The PDK used here is IHP SG13G2 with a modified .lib file: the timing, capacitance and power values were changed, while the .lef, .gds and wire RC files are unchanged. All results below are for the modified .lib, and differ from what the original PDK gives.

$ cat config.mk
export PLATFORM = ihp-sg13g2
export DESIGN_NAME = fft64_frame_ctrl_flat
export DESIGN_NICKNAME = d
export VERILOG_FILES = /design/src/rtl/fft64_frame_ctrl_if.sv /design/src/rtl/fft64_frame_ctrl.sv /design/src/flat_wrapper.sv
export SDC_FILE = /design/constraint.sdc
export NUM_CORES = 2
export LEC_CHECK = 0
export BUFFER_PORTS_ARGS = -buffer_cell sg13g2_buf_2
export CAP_MARGIN = 20
export CORE_ASPECT_RATIO = 0.5
export CORE_UTILIZATION = 55
export DETAILED_ROUTE_END_ITERATION = 12
export LIB_FILES = /design/modified/sg13g2_stdcell_typ_1p20V_25C.lib
export PLACE_DENSITY = 0.83
export SYNTH_ARGS = -nofsm -noshare
export SYNTH_HDL_FRONTEND = slang
export SYNTH_SLANG_ARGS = --single-unit
$ cat constraint.sdc
create_clock -name clk -period 1.5 [get_ports clk]
set_input_delay 0.15 -clock clk [delete_from_list [all_inputs] [get_ports clk]]
set_output_delay 0.15 -clock clk [all_outputs]
set_load 0.01 [all_outputs]
$ cat src/rtl/fft64_frame_ctrl_if.sv
// Streaming bundle around the fft64 frame controller: upstream samples, core
// feed and return paths, result stream, and status/error lines.
interface fft64_frame_ctrl_if #(
    parameter int DW = 24
);
    logic                 s_valid;
    logic                 s_ready;
    logic signed [DW-1:0] s_real;
    logic signed [DW-1:0] s_imag;
    logic                 s_last;

    logic                 fft_din_valid;
    logic signed [DW-1:0] fft_din_real;
    logic signed [DW-1:0] fft_din_imag;
    logic                 fft_dout_valid;
    logic signed [DW-1:0] fft_dout_real;
    logic signed [DW-1:0] fft_dout_imag;

    logic                 m_valid;
    logic signed [DW-1:0] m_real;
    logic signed [DW-1:0] m_imag;
    logic                 m_first;
    logic                 m_last;
    logic [7:0]           m_frame;

    logic                 busy;
    logic                 err_framing;
    logic                 err_clr;

    // Controller side
    modport slave (
        input  s_valid, s_real, s_imag, s_last,
        input  fft_dout_valid, fft_dout_real, fft_dout_imag,
        input  err_clr,
        output s_ready,
        output fft_din_valid, fft_din_real, fft_din_imag,
        output m_valid, m_real, m_imag, m_first, m_last, m_frame,
        output busy, err_framing
    );

    // Environment side: upstream source, FFT core and result sink
    modport master (
        output s_valid, s_real, s_imag, s_last,
        output fft_dout_valid, fft_dout_real, fft_dout_imag,
        output err_clr,
        input  s_ready,
        input  fft_din_valid, fft_din_real, fft_din_imag,
        input  m_valid, m_real, m_imag, m_first, m_last, m_frame,
        input  busy, err_framing
    );
endinterface

$ cat src/rtl/fft64_frame_ctrl.sv
// Frame controller for a streaming FFT core: buffers one N-sample frame, bursts
// it into the core contiguously, then tags returning bins with first/last/frame.
module fft64_frame_ctrl #(
    parameter int DW = 24,
    parameter int N  = 64
) (
    input  logic                clk,
    input  logic                rstn,
    fft64_frame_ctrl_if.slave   ctrl_io
);
    localparam int            AW       = $clog2(N);
    localparam logic [AW-1:0] LAST_IDX = AW'(N - 1);

    typedef enum logic {
        FILL  = 1'b0,
        BURST = 1'b1
    } state_t;

    state_t               state_q, state_d;
    logic [AW-1:0]        wr_ptr_q, wr_ptr_d;
    logic [AW-1:0]        rd_ptr_q, rd_ptr_d;
    logic [AW-1:0]        rd_addr;
    logic                 s_ready_q, s_ready_d;
    logic                 din_valid_q, din_valid_d;
    logic signed [DW-1:0] rd_real_q, rd_imag_q;

    logic [1:0]           inflight_q, inflight_d;
    logic [AW-1:0]        bin_q, bin_d;
    logic [7:0]           frame_q, frame_d;
    logic                 m_valid_q, m_valid_d;
    logic signed [DW-1:0] m_real_q, m_real_d;
    logic signed [DW-1:0] m_imag_q, m_imag_d;
    logic                 m_first_q, m_first_d;
    logic                 m_last_q, m_last_d;
    logic                 err_q, err_d;

    logic                 accept;
    logic                 burst_done;
    logic                 fill_err;
    logic                 fwd;
    logic                 orphan;
    logic                 frame_done;
    logic                 overflow;
    logic                 err_set;

    logic signed [DW-1:0] buf_real [N];
    logic signed [DW-1:0] buf_imag [N];

    assign accept = ctrl_io.s_valid && s_ready_q && (state_q == FILL);

    // Frame buffer with registered read. While filling, the read port sits on
    // entry 0 so the first burst word is already registered when BURST begins.
    assign rd_addr = (state_q == BURST) ? rd_ptr_q : '0;

    always_ff @(posedge clk) begin
        if (accept) begin
            buf_real[wr_ptr_q] <= ctrl_io.s_real;
            buf_imag[wr_ptr_q] <= ctrl_io.s_imag;
        end
        rd_real_q <= buf_real[rd_addr];
        rd_imag_q <= buf_imag[rd_addr];
    end

    always_comb begin
        state_d     = state_q;
        wr_ptr_d    = wr_ptr_q;
        rd_ptr_d    = rd_ptr_q;
        din_valid_d = 1'b0;
        burst_done  = 1'b0;
        fill_err    = 1'b0;
        case (state_q)
            FILL: begin
                if (accept) begin
                    if (wr_ptr_q == LAST_IDX) begin
                        state_d     = BURST;
                        wr_ptr_d    = '0;
                        rd_ptr_d    = AW'(1);
                        din_valid_d = 1'b1;
                        fill_err    = !ctrl_io.s_last;
                    end else if (ctrl_io.s_last) begin
                        wr_ptr_d = '0;
                        fill_err = 1'b1;
                    end else begin
                        wr_ptr_d = wr_ptr_q + AW'(1);
                    end
                end
            end
            BURST: begin
                // rd_ptr wraps to 0 while the final entry is on the core bus
                if (rd_ptr_q == '0) begin
                    state_d    = FILL;
                    burst_done = 1'b1;
                end else begin
                    din_valid_d = 1'b1;
                    rd_ptr_d    = rd_ptr_q + AW'(1);
                end
            end
            default: state_d = FILL;
        endcase
        s_ready_d = (state_d == FILL);
    end

    always_comb begin
        fwd        = ctrl_io.fft_dout_valid && (inflight_q != 2'd0);
        orphan     = ctrl_io.fft_dout_valid && (inflight_q == 2'd0);
        m_valid_d  = fwd;
        m_real_d   = fwd ? ctrl_io.fft_dout_real : '0;
        m_imag_d   = fwd ? ctrl_io.fft_dout_imag : '0;
        m_first_d  = fwd && (bin_q == '0);
        m_last_d   = fwd && (bin_q == LAST_IDX);
        bin_d      = fwd ? bin_q + AW'(1) : bin_q;
        frame_done = m_valid_q && m_last_q;
        frame_d    = frame_done ? frame_q + 8'd1 : frame_q;
        inflight_d = inflight_q;
        overflow   = 1'b0;
        case ({burst_done, frame_done})
            2'b10: begin
                if (inflight_q == 2'd3) begin
                    overflow = 1'b1;
                end else begin
                    inflight_d = inflight_q + 2'd1;
                end
            end
            2'b01: begin
                if (inflight_q != 2'd0) begin
                    inflight_d = inflight_q - 2'd1;
                end
            end
            default: ;
        endcase
        err_set = fill_err || orphan || overflow;
        // A new error outranks a simultaneous clear
        err_d = err_set ? 1'b1 : (ctrl_io.err_clr ? 1'b0 : err_q);
    end

    always_ff @(posedge clk) begin
        if (!rstn) begin
            state_q     <= FILL;
            wr_ptr_q    <= '0;
            rd_ptr_q    <= '0;
            s_ready_q   <= 1'b0;
            din_valid_q <= 1'b0;
            inflight_q  <= 2'd0;
            bin_q       <= '0;
            frame_q     <= 8'd0;
            m_valid_q   <= 1'b0;
            m_real_q    <= '0;
            m_imag_q    <= '0;
            m_first_q   <= 1'b0;
            m_last_q    <= 1'b0;
            err_q       <= 1'b0;
        end else begin
            state_q     <= state_d;
            wr_ptr_q    <= wr_ptr_d;
            rd_ptr_q    <= rd_ptr_d;
            s_ready_q   <= s_ready_d;
            din_valid_q <= din_valid_d;
            inflight_q  <= inflight_d;
            bin_q       <= bin_d;
            frame_q     <= frame_d;
            m_valid_q   <= m_valid_d;
            m_real_q    <= m_real_d;
            m_imag_q    <= m_imag_d;
            m_first_q   <= m_first_d;
            m_last_q    <= m_last_d;
            err_q       <= err_d;
        end
    end

    assign ctrl_io.s_ready       = s_ready_q;
    assign ctrl_io.fft_din_valid = din_valid_q;
    assign ctrl_io.fft_din_real  = din_valid_q ? rd_real_q : '0;
    assign ctrl_io.fft_din_imag  = din_valid_q ? rd_imag_q : '0;
    assign ctrl_io.m_valid       = m_valid_q;
    assign ctrl_io.m_real        = m_real_q;
    assign ctrl_io.m_imag        = m_imag_q;
    assign ctrl_io.m_first       = m_first_q;
    assign ctrl_io.m_last        = m_last_q;
    assign ctrl_io.m_frame       = frame_q;
    assign ctrl_io.busy          = (state_q == BURST) || (wr_ptr_q != '0) || (inflight_q != 2'd0);
    assign ctrl_io.err_framing   = err_q;
endmodule

$ cat src/flat_wrapper.sv
// flat-port wrapper written by rule: the top's interface ports become plain ports
module fft64_frame_ctrl_flat 
#(
    parameter int DW = 24,
    parameter int N  = 64
)
  (clk, rstn, ctrl_io_s_valid, ctrl_io_s_real, ctrl_io_s_imag, ctrl_io_s_last, ctrl_io_fft_dout_valid, ctrl_io_fft_dout_real, ctrl_io_fft_dout_imag, ctrl_io_err_clr, ctrl_io_s_ready, ctrl_io_fft_din_valid, ctrl_io_fft_din_real, ctrl_io_fft_din_imag, ctrl_io_m_valid, ctrl_io_m_real, ctrl_io_m_imag, ctrl_io_m_first, ctrl_io_m_last, ctrl_io_m_frame, ctrl_io_busy, ctrl_io_err_framing);
  fft64_frame_ctrl_if #(.DW(DW)) ctrl_io_i ();
  input  logic clk;
  input  logic rstn;
  input wire logic [$bits(ctrl_io_i.s_valid)-1:0] ctrl_io_s_valid;
  input wire logic [$bits(ctrl_io_i.s_real)-1:0] ctrl_io_s_real;
  input wire logic [$bits(ctrl_io_i.s_imag)-1:0] ctrl_io_s_imag;
  input wire logic [$bits(ctrl_io_i.s_last)-1:0] ctrl_io_s_last;
  input wire logic [$bits(ctrl_io_i.fft_dout_valid)-1:0] ctrl_io_fft_dout_valid;
  input wire logic [$bits(ctrl_io_i.fft_dout_real)-1:0] ctrl_io_fft_dout_real;
  input wire logic [$bits(ctrl_io_i.fft_dout_imag)-1:0] ctrl_io_fft_dout_imag;
  input wire logic [$bits(ctrl_io_i.err_clr)-1:0] ctrl_io_err_clr;
  output wire logic [$bits(ctrl_io_i.s_ready)-1:0] ctrl_io_s_ready;
  output wire logic [$bits(ctrl_io_i.fft_din_valid)-1:0] ctrl_io_fft_din_valid;
  output wire logic [$bits(ctrl_io_i.fft_din_real)-1:0] ctrl_io_fft_din_real;
  output wire logic [$bits(ctrl_io_i.fft_din_imag)-1:0] ctrl_io_fft_din_imag;
  output wire logic [$bits(ctrl_io_i.m_valid)-1:0] ctrl_io_m_valid;
  output wire logic [$bits(ctrl_io_i.m_real)-1:0] ctrl_io_m_real;
  output wire logic [$bits(ctrl_io_i.m_imag)-1:0] ctrl_io_m_imag;
  output wire logic [$bits(ctrl_io_i.m_first)-1:0] ctrl_io_m_first;
  output wire logic [$bits(ctrl_io_i.m_last)-1:0] ctrl_io_m_last;
  output wire logic [$bits(ctrl_io_i.m_frame)-1:0] ctrl_io_m_frame;
  output wire logic [$bits(ctrl_io_i.busy)-1:0] ctrl_io_busy;
  output wire logic [$bits(ctrl_io_i.err_framing)-1:0] ctrl_io_err_framing;
  assign ctrl_io_i.s_valid = ctrl_io_s_valid;
  assign ctrl_io_i.s_real = ctrl_io_s_real;
  assign ctrl_io_i.s_imag = ctrl_io_s_imag;
  assign ctrl_io_i.s_last = ctrl_io_s_last;
  assign ctrl_io_i.fft_dout_valid = ctrl_io_fft_dout_valid;
  assign ctrl_io_i.fft_dout_real = ctrl_io_fft_dout_real;
  assign ctrl_io_i.fft_dout_imag = ctrl_io_fft_dout_imag;
  assign ctrl_io_i.err_clr = ctrl_io_err_clr;
  assign ctrl_io_s_ready = ctrl_io_i.s_ready;
  assign ctrl_io_fft_din_valid = ctrl_io_i.fft_din_valid;
  assign ctrl_io_fft_din_real = ctrl_io_i.fft_din_real;
  assign ctrl_io_fft_din_imag = ctrl_io_i.fft_din_imag;
  assign ctrl_io_m_valid = ctrl_io_i.m_valid;
  assign ctrl_io_m_real = ctrl_io_i.m_real;
  assign ctrl_io_m_imag = ctrl_io_i.m_imag;
  assign ctrl_io_m_first = ctrl_io_i.m_first;
  assign ctrl_io_m_last = ctrl_io_i.m_last;
  assign ctrl_io_m_frame = ctrl_io_i.m_frame;
  assign ctrl_io_busy = ctrl_io_i.busy;
  assign ctrl_io_err_framing = ctrl_io_i.err_framing;
  fft64_frame_ctrl #(.DW(DW), .N(N)) u_core (.clk(clk), .rstn(rstn), .ctrl_io(ctrl_io_i));
endmodule
$ cat ihp-sg13g2_excerpts/config.mk
# From ihp-sg13g2/config.mk (excerpt)
# The design's config.mk overrides what is set with ?=.
export DONT_USE_CELLS += \
sg13g2_lgcp_1 \
sg13g2_sighold \
sg13g2_slgcp_1 \
sg13g2_dfrbp_2
export IO_PLACER_V ?= Metal2
export IO_PLACER_H ?= Metal3
export CORE_MARGIN ?= 17.5
export PLACE_DENSITY ?= 0.65
export MIN_ROUTING_LAYER    ?= Metal2
export MAX_ROUTING_LAYER    ?= Metal5
$ cat ihp-sg13g2_excerpts/tech.lef
# From ihp-sg13g2/lef/sg13g2_tech.lef (excerpt)
LAYER Metal1
  TYPE ROUTING ;
  DIRECTION HORIZONTAL ;
  PITCH 0.42 ;
  WIDTH 0.16 ;
END Metal1
LAYER Metal2
  TYPE ROUTING ;
  DIRECTION VERTICAL ;
  PITCH 0.48 ;
  WIDTH 0.20 ;
END Metal2
LAYER Metal3
  TYPE ROUTING ;
  DIRECTION HORIZONTAL ;
  PITCH 0.42 ;
  WIDTH 0.20 ;
END Metal3
LAYER Metal4
  TYPE ROUTING ;
  DIRECTION VERTICAL ;
  PITCH 0.48 ;
  WIDTH 0.20 ;
END Metal4
LAYER Metal5
  TYPE ROUTING ;
  DIRECTION HORIZONTAL ;
  PITCH 0.42 ;
  WIDTH 0.20 ;
END Metal5
# From ihp-sg13g2/lef/sg13g2_stdcell.lef (excerpt)
SITE CoreSite
  CLASS CORE ;
  SIZE 0.48 BY 3.78 ;
END CoreSite
$ cat ihp-sg13g2_excerpts/setRC.tcl
# From ihp-sg13g2/setRC.tcl (excerpt)
# kohm/um and pF/um, for estimates until the routed wires are extracted.
set_layer_rc -layer Metal2 -resistance 2.53519E-03 -capacitance 1.69121E-04
set_layer_rc -layer Metal3 -resistance 1.54329E-03 -capacitance 1.82832E-04
set_layer_rc -layer Metal4 -resistance 6.31424E-04 -capacitance 1.66454E-04
set_layer_rc -layer Metal5 -resistance 6.84051E-04 -capacitance 8.57431E-05
set_wire_rc -signal -resistance 2.07259E-03 -capacitance 1.73072E-04
set_wire_rc -clock -resistance 2.48603E-03 -capacitance 1.44812E-04
$ cat ihp-sg13g2_excerpts/modified/cells.lib
/* Modified .lib (not the original IHP SG13G2 values) */
/* An excerpt, not the whole library; the values are the modified ones that the flow read. It holds,
   for a selection of cell families, the type with the most total area after synthesis. Some cells
   of the worst setup path after layout are included. Delay tables are given for some arcs of that
   path, cut to the rows and columns near its slews and loads. Of an arc's conditions, only those
   that set its delay on the path are kept. The other tables are samples, cut to their first index
   points. Everything else is left out. */
/* /design/modified/sg13g2_stdcell_typ_1p20V_25C.lib (modified) */
library (sg13g2_stdcell_typ_1p20V_25C) {
  delay_model : table_lookup;
  capacitive_load_unit (1,pf);
  leakage_power_unit : "1pW";
  time_unit : "1ns";
  voltage_unit : "1V";
  input_threshold_pct_fall : 50;
  input_threshold_pct_rise : 50;
  nom_voltage : 1.2;
  output_threshold_pct_fall : 50;
  output_threshold_pct_rise : 50;
  slew_lower_threshold_pct_fall : 20;
  slew_lower_threshold_pct_rise : 20;
  slew_upper_threshold_pct_fall : 80;
  slew_upper_threshold_pct_rise : 80;
  power_lut_template (POWER_7x7ds1) {
    variable_1 : input_transition_time;
    variable_2 : total_output_net_capacitance;
  }
  lu_table_template (TIMING_DELAY_7x7ds1) {
    variable_1 : input_net_transition;
    variable_2 : total_output_net_capacitance;
  }
  power_lut_template (passive_POWER_7x1ds1) {
    variable_1 : input_transition_time;
  }
  cell (sg13g2_a221oi_1) {
    area : 14.5152;
    cell_leakage_power : 170.484;
    pin (Y) {
      direction : "output";
      function : "!((A1*A2)+(B1*B2)+C1)";
      timing () {
        related_pin : "B1";
        timing_sense : negative_unate;
        timing_type : combinational;
        when : "(A1 * !A2 * B2 * !C1)";
        cell_rise (TIMING_DELAY_7x7ds1) {
          index_1 ("0.174, 0.3294, 0.6408");
          index_2 ("0.001, 0.0234, 0.039");
          values ( \
            "0.175567, 0.436377, 0.608116", \
            "0.210723, 0.498827, 0.674089", \
            "0.257255, 0.60703, 0.797928" \
          );
        }
      }
      internal_power () {
        related_pin : "C1";
        rise_power (POWER_7x7ds1) {
          index_1 ("0.0186, 0.0966, 0.174");
          index_2 ("0.001, 0.0234");
          values ( \
            "0.00284555, 0.00308414", \
            "0.00273615, 0.00290166", \
            "0.00283892, 0.00290544" \
          );
        }
      }
    }
    pin (A1) {
      direction : "input";
      capacitance : 0.00234357;
      rise_capacitance : 0.00232359;
      fall_capacitance : 0.00236356;
    }
    pin (A2) {
      direction : "input";
      capacitance : 0.00237195;
      rise_capacitance : 0.0024101;
      fall_capacitance : 0.00233381;
    }
    pin (B1) {
      direction : "input";
      capacitance : 0.00231038;
      rise_capacitance : 0.00230381;
      fall_capacitance : 0.00231695;
    }
    pin (B2) {
      direction : "input";
      capacitance : 0.00238627;
      rise_capacitance : 0.00243735;
      fall_capacitance : 0.00233519;
    }
    pin (C1) {
      direction : "input";
      capacitance : 0.00225616;
      rise_capacitance : 0.00231736;
      fall_capacitance : 0.00219496;
    }
  }
  cell (sg13g2_and2_1) {
    area : 9.072;
    cell_leakage_power : 250.45;
    pin (X) {
      direction : "output";
      function : "(A*B)";
      timing () {
        related_pin : "A";
        timing_sense : positive_unate;
        timing_type : combinational;
        cell_rise (TIMING_DELAY_7x7ds1) {
          index_1 ("0.0186, 0.0966");
          index_2 ("0.001, 0.0234, 0.039");
          values ( \
            "0.0590048, 0.120223, 0.159119", \
            "0.0876536, 0.149738, 0.188566" \
          );
        }
      }
    }
    pin (A) {
      direction : "input";
      capacitance : 0.00221203;
      rise_capacitance : 0.0022136;
      fall_capacitance : 0.00221044;
    }
    pin (B) {
      direction : "input";
      capacitance : 0.00220642;
      rise_capacitance : 0.00225286;
      fall_capacitance : 0.00215998;
    }
  }
  cell (sg13g2_buf_4) {
    area : 14.5152;
    cell_leakage_power : 620.731;
    pin (X) {
      direction : "output";
      function : "A";
    }
    pin (A) {
      direction : "input";
      capacitance : 0.00418343;
      rise_capacitance : 0.0043609;
      fall_capacitance : 0.00400597;
    }
  }
  cell (sg13g2_buf_8) {
    area : 23.5872;
    pin (X) {
      direction : "output";
      function : "A";
      timing () {
        related_pin : "A";
        timing_sense : positive_unate;
        timing_type : combinational;
        cell_rise (TIMING_DELAY_7x7ds1) {
          index_1 ("0.0186, 0.0966");
          index_2 ("0.001, 0.1872");
          values ( \
            "0.0480485, 0.110691", \
            "0.0805635, 0.144218" \
          );
        }
      }
    }
    pin (A) {
      direction : "input";
      capacitance : 0.00967933;
      rise_capacitance : 0.009841;
      fall_capacitance : 0.00951767;
    }
  }
  cell (sg13g2_dfrbpq_1) {
    area : 48.9888;
    cell_leakage_power : 551.357;
    pin (Q) {
      direction : "output";
      function : "IQ";
    }
    pin (CLK) {
      direction : "input";
      capacitance : 0.00238192;
      rise_capacitance : 0.00255364;
      fall_capacitance : 0.00218159;
      internal_power () {
        rise_power (passive_POWER_7x1ds1) {
          index_1 ("0.0186, 0.0966");
          values ( \
            "0.00972118, 0.00938124" \
          );
        }
      }
    }
    pin (D) {
      direction : "input";
      capacitance : 0.00122087;
      rise_capacitance : 0.0012122;
      fall_capacitance : 0.00122956;
    }
    pin (RESET_B) {
      direction : "input";
      capacitance : 0.00437453;
      rise_capacitance : 0.00438307;
      fall_capacitance : 0.00436741;
    }
    ff (IQ,IQN) {
      clear : "RESET_B'";
      clocked_on : "CLK";
      next_state : "D";
    }
  }
  cell (sg13g2_dfrbpq_2) {
    area : 50.8032;
    pin (Q) {
      direction : "output";
      function : "IQ";
      timing () {
        related_pin : "CLK";
        timing_sense : non_unate;
        timing_type : rising_edge;
        cell_rise (TIMING_DELAY_7x7ds1) {
          index_1 ("0.0186, 0.0966");
          index_2 ("0.001, 0.0468");
          values ( \
            "0.165804, 0.236853", \
            "0.202978, 0.274017" \
          );
        }
      }
    }
    pin (CLK) {
      direction : "input";
      capacitance : 0.00238999;
      rise_capacitance : 0.002562;
      fall_capacitance : 0.00218931;
    }
    pin (D) {
      direction : "input";
      capacitance : 0.00122402;
      rise_capacitance : 0.00121546;
      fall_capacitance : 0.00123259;
    }
    pin (RESET_B) {
      direction : "input";
      capacitance : 0.00441242;
      rise_capacitance : 0.00442133;
      fall_capacitance : 0.004405;
    }
    ff (IQ,IQN) {
      clear : "RESET_B'";
      clocked_on : "CLK";
      next_state : "D";
    }
  }
  cell (sg13g2_inv_1) {
    area : 5.4432;
    cell_leakage_power : 63.0032;
    pin (Y) {
      direction : "output";
      function : "!(A)";
      timing () {
        related_pin : "A";
        timing_sense : negative_unate;
        timing_type : combinational;
        cell_rise (TIMING_DELAY_7x7ds1) {
          index_1 ("0.0186, 0.0966");
          index_2 ("0.001, 0.0234");
          values ( \
            "0.0312583, 0.129043", \
            "0.0605468, 0.193616" \
          );
        }
      }
    }
    pin (A) {
      direction : "input";
      capacitance : 0.00318287;
      rise_capacitance : 0.00324031;
      fall_capacitance : 0.00312544;
    }
  }
  cell (sg13g2_mux2_1) {
    area : 18.144;
    cell_leakage_power : 431.093;
    pin (X) {
      direction : "output";
      function : "(!S*A0)+(S*A1)";
      timing () {
        related_pin : "S";
        timing_sense : negative_unate;
        timing_type : combinational;
        when : "(A0 * !A1)";
        cell_fall (TIMING_DELAY_7x7ds1) {
          index_1 ("0.0186, 0.0966, 0.174");
          index_2 ("0.001, 0.0234");
          values ( \
            "0.152468, 0.225152", \
            "0.189191, 0.261797", \
            "0.212593, 0.285068" \
          );
        }
      }
      internal_power () {
        related_pin : "S";
        rise_power (POWER_7x7ds1) {
          index_1 ("0.0186, 0.0966");
          index_2 ("0.001, 0.0234, 0.039");
          values ( \
            "0.00816909, 0.00851163, 0.00853638", \
            "0.00808689, 0.00841206, 0.00846462" \
          );
        }
      }
    }
    pin (A0) {
      direction : "input";
      capacitance : 0.00258591;
      rise_capacitance : 0.0026254;
      fall_capacitance : 0.00254641;
    }
    pin (A1) {
      direction : "input";
      capacitance : 0.00268269;
      rise_capacitance : 0.00272202;
      fall_capacitance : 0.00264336;
    }
    pin (S) {
      direction : "input";
      capacitance : 0.00469679;
      rise_capacitance : 0.00473983;
      fall_capacitance : 0.00465375;
    }
  }
  cell (sg13g2_nand2b_1) {
    area : 9.072;
    cell_leakage_power : 180.065;
    pin (Y) {
      direction : "output";
      function : "!(!A_N*B)";
      timing () {
        related_pin : "A_N";
        timing_sense : positive_unate;
        timing_type : combinational;
        cell_rise (TIMING_DELAY_7x7ds1) {
          index_1 ("0.0186, 0.0966, 0.174");
          index_2 ("0.001, 0.0234, 0.039");
          values ( \
            "0.0468809, 0.105807, 0.144976", \
            "0.076897, 0.136336, 0.175674", \
            "0.0958275, 0.155811, 0.195086" \
          );
        }
      }
    }
    pin (A_N) {
      direction : "input";
      capacitance : 0.00251124;
      rise_capacitance : 0.00254475;
      fall_capacitance : 0.00247773;
    }
    pin (B) {
      direction : "input";
      capacitance : 0.00338841;
      rise_capacitance : 0.00352096;
      fall_capacitance : 0.00325588;
    }
  }
  cell (sg13g2_nor2_1) {
    area : 7.2576;
    cell_leakage_power : 124.385;
    pin (Y) {
      direction : "output";
      function : "!(A+B)";
      timing () {
        related_pin : "A";
        timing_sense : negative_unate;
        timing_type : combinational;
        cell_rise (TIMING_DELAY_7x7ds1) {
          index_1 ("0.0186, 0.0966");
          index_2 ("0.001, 0.0234");
          values ( \
            "0.0432063, 0.178105", \
            "0.0675789, 0.210161" \
          );
        }
      }
    }
    pin (A) {
      direction : "input";
      capacitance : 0.00361841;
      rise_capacitance : 0.00358449;
      fall_capacitance : 0.00365232;
    }
    pin (B) {
      direction : "input";
      capacitance : 0.00347368;
      rise_capacitance : 0.0035614;
      fall_capacitance : 0.00338595;
    }
  }
  cell (sg13g2_o21ai_1) {
    area : 9.072;
    cell_leakage_power : 163.366;
    pin (Y) {
      direction : "output";
      function : "!((A1+A2)*B1)";
      timing () {
        related_pin : "B1";
        timing_sense : negative_unate;
        timing_type : combinational;
        when : "(!A1 * A2)";
        cell_fall (TIMING_DELAY_7x7ds1) {
          index_1 ("0.174, 0.3294, 0.6408");
          index_2 ("0.001, 0.0234");
          values ( \
            "0.0985233, 0.31388", \
            "0.120836, 0.396115", \
            "0.149614, 0.514726" \
          );
        }
      }
    }
    pin (A1) {
      direction : "input";
      capacitance : 0.003911;
      rise_capacitance : 0.00401845;
      fall_capacitance : 0.00380355;
    }
    pin (A2) {
      direction : "input";
      capacitance : 0.0038751;
      rise_capacitance : 0.00409195;
      fall_capacitance : 0.00365825;
    }
    pin (B1) {
      direction : "input";
      capacitance : 0.00372317;
      rise_capacitance : 0.00382756;
      fall_capacitance : 0.00361878;
    }
  }
  cell (sg13g2_or2_1) {
    area : 9.072;
    cell_leakage_power : 150.512;
    pin (X) {
      direction : "output";
      function : "(A+B)";
      timing () {
        related_pin : "A";
        timing_sense : positive_unate;
        timing_type : combinational;
        cell_rise (TIMING_DELAY_7x7ds1) {
          index_1 ("0.0186, 0.0966, 0.174");
          index_2 ("0.001, 0.0234");
          values ( \
            "0.0512937, 0.11133", \
            "0.0851127, 0.145625", \
            "0.106922, 0.168226" \
          );
        }
      }
    }
    pin (A) {
      direction : "input";
      capacitance : 0.00209844;
      rise_capacitance : 0.00209041;
      fall_capacitance : 0.00210646;
    }
    pin (B) {
      direction : "input";
      capacitance : 0.00195255;
      rise_capacitance : 0.00199662;
      fall_capacitance : 0.00190848;
    }
  }
  cell (sg13g2_tiehi) {
    area : 7.2576;
    cell_leakage_power : 97.551;
    pin (L_HI) {
      direction : "output";
      function : "1";
    }
  }
  cell (sg13g2_xnor2_1) {
    area : 14.5152;
    cell_leakage_power : 356.424;
    pin (Y) {
      direction : "output";
      function : "!(A^B)";
      timing () {
        related_pin : "A";
        timing_sense : non_unate;
        timing_type : combinational;
        cell_rise (TIMING_DELAY_7x7ds1) {
          index_1 ("0.0186, 0.0966");
          index_2 ("0.001, 0.0234");
          values ( \
            "0.0761545, 0.260981", \
            "0.114713, 0.306016" \
          );
        }
      }
    }
    pin (A) {
      direction : "input";
      capacitance : 0.00466609;
      rise_capacitance : 0.00469363;
      fall_capacitance : 0.00463854;
    }
    pin (B) {
      direction : "input";
      capacitance : 0.0042233;
      rise_capacitance : 0.00424098;
      fall_capacitance : 0.00420562;
    }
  }
}
# results with the modified .lib
# Yosys cells after proc, flatten, opt, wreduce, memory -nomap -nowiden

Memory sizes are Yosys's and may differ from the RTL's. A register that Yosys moved wholly into a read port is not among the register bits.
Cells that the tools add are included.

Register bits: 82
Latch bits: 0
Memory bits (writable): 3072
Bits in read-only memories: 0
Bits of input ports: 102
Logic and storage cells: 84
Memories: 2

Add/subtract/negate cells: 6
$mul: 0
Div/mod/pow operators: 0
Magnitude comparators: 0
Equality and inequality tests: 10
Shift-type cells: 0
Muxes and demuxes: 28
Bitwise operators: 2
Reductions and logical operators: 23

Memory list:

| name            | words | width | rd ports | clocked after Yosys merged registers in | write ports | RTL line               | text |
|---|---|---|---|---|---|---|---|
| u_core.buf_imag | 64    | 24    | 1        | 1                                       | 1           | fft64_frame_ctrl.sv:47 | `logic signed [DW-1:0] buf_imag [N];` |
| u_core.buf_real | 64    | 24    | 1        | 1                                       | 1           | fft64_frame_ctrl.sv:46 | `logic signed [DW-1:0] buf_real [N];` |

Operator list:

| kind                  | number |
|---|---|
| $mux W24              | 2 |
| $mux W6               | 6 |
| $add A6 B1 Y6 const B | 3 |
| $mux W1               | 15 |
| $eq A6 B6 Y1 const B  | 2 |
| $logic_not A6 Y1      | 2 |
| $pmux W6 S2           | 1 |
| $add A8 B1 Y8 const B | 1 |
| $logic_and A1 B1 Y1   | 7 |
| $ne A2 B2 Y1 const B  | 3 |
| $reduce_and A3 Y1     | 2 |
| $reduce_bool A2 Y1    | 3 |
| $reduce_bool A6 Y1    | 1 |
| $eq A2 B2 Y1 const B  | 2 |
| $logic_or A1 B1 Y1    | 4 |
| $mux W2               | 2 |
| $ne A2 B1 Y1 const B  | 2 |
| $pmux W2 S2           | 1 |
| $reduce_and A2 Y1     | 2 |
| $add A2 B1 Y2 const B | 1 |
| $eq A2 B1 Y1 const B  | 1 |
| $logic_not A2 Y1      | 1 |
| $not A1 Y1            | 2 |
| $pmux W1 S2           | 1 |
| other kinds (2)       | 2 |

# Depth between registers and ports, before layout

Depth after elaboration: 7
Depth in mapped cells: 13
Depth with buffers taken out: 6

# Worst setup path before layout

OpenSTA, ideal clock, no wires.

Path kind: register to register
Start: register u_core.rd_ptr_q[2]
End: register u_core.rd_imag_q[0], read port of u_core.buf_imag
Data arrival time: 1.332 ns
Required time: 1.379 ns
Slack: 0.047 ns
Cell stages (with the launch flop): 11
Buffers on the path: 6
Period minus slack after synthesis: 1.453 ns
Cells stage by stage: dfrbpq_1 -> buf_16 -> buf_16 -> buf_8 -> buf_8 -> buf_8 -> buf_4 -> mux4_1 -> a221oi_1 -> nor3_1 -> or4_1

Cells in the longest elaborated chain, start to end: 1

Ends and longest elaborated chain:

| what                   | RTL line                | text |
|---|---|---|
| start, declared        | fft64_frame_ctrl.sv:21  | `logic [AW-1:0] rd_ptr_q, rd_ptr_d;` |
| start signal, assigned | fft64_frame_ctrl.sv:155 | `rd_ptr_q <= rd_ptr_d;` |
| $mux W6                | fft64_frame_ctrl.sv:53  | `assign rd_addr = (state_q == BURST) ? rd_ptr_q : '0;` |
| end, declared          | fft64_frame_ctrl.sv:25  | `logic signed [DW-1:0] rd_real_q, rd_imag_q;` |

Every way passes these cells.
A chain may end at the register's enable or synchronous reset.

# Final worst setup path

Start: register u_core.rd_ptr_q[2]
End: register u_core.rd_imag_q[14], read port of u_core.buf_imag

Same word-level chain as after synthesis.

# Cells and area after synthesis, for the excerpt's cell types

Cells by type:

| cell type        | number | total area (µm²) |
|---|---|---|
| dfrbpq_1         | 3202   | 156862.1 |
| mux2_1           | 3368   | 61109.0 |
| a221oi_1         | 378    | 5486.7 |
| o21ai_1          | 556    | 5044.0 |
| buf_4            | 339    | 4920.7 |
| buf_8            | 184    | 4340.0 |
| nand2b_1         | 300    | 2721.6 |
| nor2_1           | 326    | 2366.0 |
| and2_1           | 236    | 2141.0 |
| or2_1            | 66     | 598.8 |
| inv_1            | 29     | 157.9 |
| xnor2_1          | 10     | 145.2 |
| tiehi            | 1      | 7.3 |
| other types (25) | 2332   | 30921.1 |
| all cells        | 11327  | 276821.3 |

# Cell delays on the worst setup path of the routed design

With extracted wires. A load is pins plus wire; the timer also models wire resistance, so a delay can differ from the table's value at that load.

Path kind: register to register
Launch clock arrival: 0.4064 ns

Arc by arc:

| cell type | arc    | edge in and out | wire delay to the input (ns) | slew at the input (ns) | load (pF) | cell delay (ns) |
|---|---|---|---|---|---|---|
| dfrbpq_2  | CLK->Q | rise->rise      | 0.0000                       | 0.0245                 | 0.0174    | 0.1941 |
| buf_8     | A->X   | rise->rise      | 0.0002                       | 0.0476                 | 0.1157    | 0.0956 |
| buf_16    | A->X   | rise->rise      | 0.0036                       | 0.0610                 | 0.0434    | 0.0729 |
| buf_16    | A->X   | rise->rise      | 0.0005                       | 0.0225                 | 0.0403    | 0.0562 |
| buf_16    | A->X   | rise->rise      | 0.0012                       | 0.0204                 | 0.0540    | 0.0575 |
| mux2_1    | S->X   | rise->fall      | 0.0008                       | 0.0229                 | 0.0095    | 0.1821 |
| a21o_1    | A2->X  | fall->fall      | 0.0002                       | 0.0577                 | 0.0116    | 0.1822 |
| o21ai_1   | B1->Y  | fall->rise      | 0.0002                       | 0.0643                 | 0.0098    | 0.1185 |
| o21ai_1   | B1->Y  | rise->fall      | 0.0001                       | 0.2082                 | 0.0167    | 0.2633 |
| a221oi_1  | B1->Y  | fall->rise      | 0.0004                       | 0.2220                 | 0.0211    | 0.4281 |
| o21ai_1   | A2->Y  | rise->fall      | 0.0007                       | 0.3952                 | 0.0144    | 0.3036 |
| buf_4     | A->X   | fall->fall      | 0.0003                       | 0.2240                 | 0.0080    | 0.1212 |

Data arrival time: 2.4900 ns
Required time: 1.7874 ns
Slack: -0.7027 ns

# results with the modified .lib
==> flow_metrics.env <==
export IMPL_status="finished with violations"
export IMPL_violations="max-fanout violations, negative setup slack"
export IMPL_holdPathEnd="u_core.buf_imag[0][4]"
export IMPL_fin_nets=17000
export IMPL_gr_usage_all_layers=0.176
export IMPL_clock_fmax_mhz=454
export IMPL_hold_viol=0
export IMPL_startpoint_type="flop"
export IMPL_seqPwrFrac=0.606
export IMPL_nWellTaps=0
export IMPL_rows=132
export IMPL_rsz0062_at_grt="true"
export IMPL_die_x_um=1040
export IMPL_drive_gt1_frac=0.150
export IMPL_via_per_inst=7.06
export IMPL_cts_buffer_depth=4
export IMPL_hold_path_class="input pin to flop"
export IMPL_ys_flop_type="dfrbpq_1"
export IMPL_reg2reg_slack_ns=-0.70
export IMPL_avgSynthCellArea_sq_um=24.4
export IMPL_reg2regPathDepth=11
export IMPL_synth_cells=11300
export IMPL_cp_max_fo=7
export IMPL_p_leak_nw=20600
export IMPL_ir_drop_uv=21700
export IMPL_worst_ep_arrival_time_ns=2.49
export IMPL_clock_sinks=3202
export IMPL_drv_slew=0
export IMPL_die_area_sq_mm=0.557
export IMPL_power_frac_comb=0.023
export IMPL_place_ws_ns=-0.642
export IMPL_grt_first_pass_wirelength_um=1090000
export IMPL_clock_skew_ns=0.0194
export IMPL_final_setup_tns_ns=-390.03
export IMPL_drv_fanout=1
export IMPL_root_buffer="buf_16"
export IMPL_tightest_slew_ns=0.438
export IMPL_setup_violations=3003
export IMPL_cts_tree="built"
export IMPL_yosys_register_bits=3202
export IMPL_worstReg2RegEnd="u_core.rd_imag_q[14]"
export IMPL_initial_core_util=0.553
export IMPL_end_kind="flop"
export IMPL_htree_levels=6
export IMPL_grt_pass1_vias=115000
export IMPL_max_cap_violations=0
export IMPL_switching_share=0.180
export IMPL_p_per_area_mw_per_mm2=481
export IMPL_route_detailed_drc=0
export IMPL_vias=119000
export IMPL_numCtsBuffers=474
export IMPL_clock_latency_ns=0.41
export IMPL_power_internal_w=0.140
export IMPL_final_cell_mix="3367 x mux2_1, 3202 x tiehi, 3198 x dfrbpq_1"
export IMPL_critical_path_class="flop to flop"
export IMPL_overflow=0
export IMPL_hold_slack_ns=0.138
export IMPL_worstPathRequired_ns=1.79
export IMPL_dpl_hpwl_um=580000
export IMPL_p_sw_w=0.0308
export IMPL_fp_coreArea_sq_mm=0.500
export IMPL_antenna_left=0
export IMPL_drt_first_pass_iters=5
export IMPL_maxSlewHeadroom=0.825
export IMPL_gp_congestion=0.551
export IMPL_whs_path_depth=2
export IMPL_final_common_cell="mux2_1"
export IMPL_timing_rr_start="u_core.rd_ptr_q[2]"
export IMPL_routed_wl_um=829000
export IMPL_clockPowerShare=0.371
export IMPL_ys_types=38
export IMPL_drt_iter0_markers=12200
export IMPL_post_dp_cell_area_sq_mm=0.322
export IMPL_antenna_found_initial=19
export IMPL_design_area_sq_mm=0.355
export IMPL_cts_reportedPaths_clkPinSlew_ns=0.02
export IMPL_startpoint="u_core.rd_ptr_q[2]"
export IMPL_synth_area_sq_mm=0.277
export IMPL_die_y_um=537
export IMPL_io_buffers=212
export IMPL_setup_ws_ns=-0.703
export IMPL_grt_max_degree=9
export IMPL_min_from="ctrl_io_s_imag[4]"
export IMPL_ys_seq_area_frac=0.567
export IMPL_wl_per_cell_um=49.0
export IMPL_period_minus_slack_ns=2.20
export IMPL_ys_warn_count=1
export IMPL_fin_crit_sh=1.47
export IMPL_area_growth_pct=28.1
export IMPL_pin_count=213
## through the flow
| step | total power (W) | cells | utilization |
|---|---|---|---|
| 2_1_floorplan | 0.106 | 14500 | - |
| 3_5_place_dp | 0.107 | 16200 | 0.644 |
| 4_1_cts | 0.168 | 16800 | 0.699 |
| 3_3_place_gp | 0.107 | 16100 | 0.643 |
| 5_1_grt | 0.173 | 16900 | 0.709 |
| 6_report | 0.171 | 16900 | 0.709 |
## worst max-delay path by stage
stage	cells after the start	slack, ns	end
6_report	11	-0.70	u_core.rd_imag_q[14]
5_1_grt	11	-0.65	u_core.rd_imag_q[14]
4_1_cts	11	-0.41	u_core.rd_imag_q[17]
3_5_place_dp	12	-0.64	u_core.rd_real_q[7]
3_3_place_gp	9	-0.61	u_core.rd_real_q[0]
2_1_floorplan	10	0.05	u_core.rd_imag_q[0]
## power groups by stage
| stage | sequential (W) | clock [W] | combinational [W] |
|---|---|---|---|
| floorplan | 0.104 | 0 | 0.00219 |
| global placement | 0.104 | 0 | 0.00312 |
| detailed placement | 0.104 | 0 | 0.00322 |
| CTS | 0.103 | 0.0615 | 0.00344 |
| global route | 0.103 | 0.0650 | 0.00428 |
| finish | 0.103 | 0.0633 | 0.00397 |
## final cells by class
class / instances / area, sq um
tie: 3202 / 23200
multi-input combinational: 6781 / 105000
inverter: 32 / 205
clock buffer: 521 / 23600
timing repair buffer: 3181 / 45900
antenna: 7 / 38.1
sequential: 3202 / 157000
clock inverter: 1 / 10.9
fill: 17800 / 146000
## cells in the mapped netlist (39+ instances only)
library cell / n / area [sq um]
a21o_1: 89 / 1130
and2_1: 236 / 2140
buf_8: 184 / 4340
buf_4: 339 / 4920
nor3_1: 39 / 354
nand2b_1: 300 / 2720
dfrbpq_1: 3202 / 157000
buf_1: 449 / 3260
mux2_1: 3368 / 61100
a21oi_1: 343 / 3110
nor2_1: 326 / 2370
a22oi_1: 190 / 2060
nand3_1: 117 / 1060
o21ai_1: 556 / 5040
and3_1: 45 / 572
a221oi_1: 378 / 5490
mux4_1: 337 / 12800
nand2_1: 267 / 1940
or2_1: 66 / 599
buf_2: 335 / 3040
## flip-flops by register name, summed over array words and instances, names as in the netlist
register                    flops
u_core.rd_ptr_q                 6
u_core.state_q                  1
u_core.ctrl_io.m_frame          8
u_core.ctrl_io.m_first          1
u_core.buf_real              1536
u_core.ctrl_io.m_imag          24
u_core.ctrl_io.m_last           1
u_core.rd_real_q               24
u_core.ctrl_io.err_framing      1
u_core.rd_imag_q               24
u_core.bin_q                    6
u_core.ctrl_io.s_ready          1
u_core.inflight_q               2
u_core.ctrl_io.m_real          24
u_core.buf_imag              1536
u_core.wr_ptr_q                 6
u_core.ctrl_io.m_valid          1
## timing repair
item | CTS | global route
gates resized for setup | 322 | 440
hold endpoints to repair | 456 | 0
gates cloned | 0 | 0
pin swaps | 146 | 243
setup endpoints to repair | 3138 | 3077
setup buffers | 31 | 126
hold buffers | 98 | 0
## critical path, cell delays in order, from the launching register on
cell and delay [ns]:
dfrbpq_2 0.19, buf_8 0.10, buf_16 0.07, buf_16 0.06, buf_16 0.06, mux2_1 0.18
a21o_1 0.18, o21ai_1 0.12, o21ai_1 0.26, a221oi_1 0.43, o21ai_1 0.30, buf_4 0.12
## per-layer routing
layer   GRT usage  wire length, um
Metal2      0.385           358000
Metal5    0.00319             9220
Metal3      0.296           373000
Metal4     0.0276            89600
## logic make-up (layout without fill, tap and decap cells)
logic type      after synthesis  after routing  synth area share
other cells                   1           3209         0.0000262
xor+xnor                     19             19          0.000996
buf+inv                    1343           3735            0.0575
simple gates               1501           1501            0.0469
flops                      3202           3202             0.567
compound gates             1556           1556            0.0608
mux                        3705           3705             0.267
(Power assumes the default switching activity.)
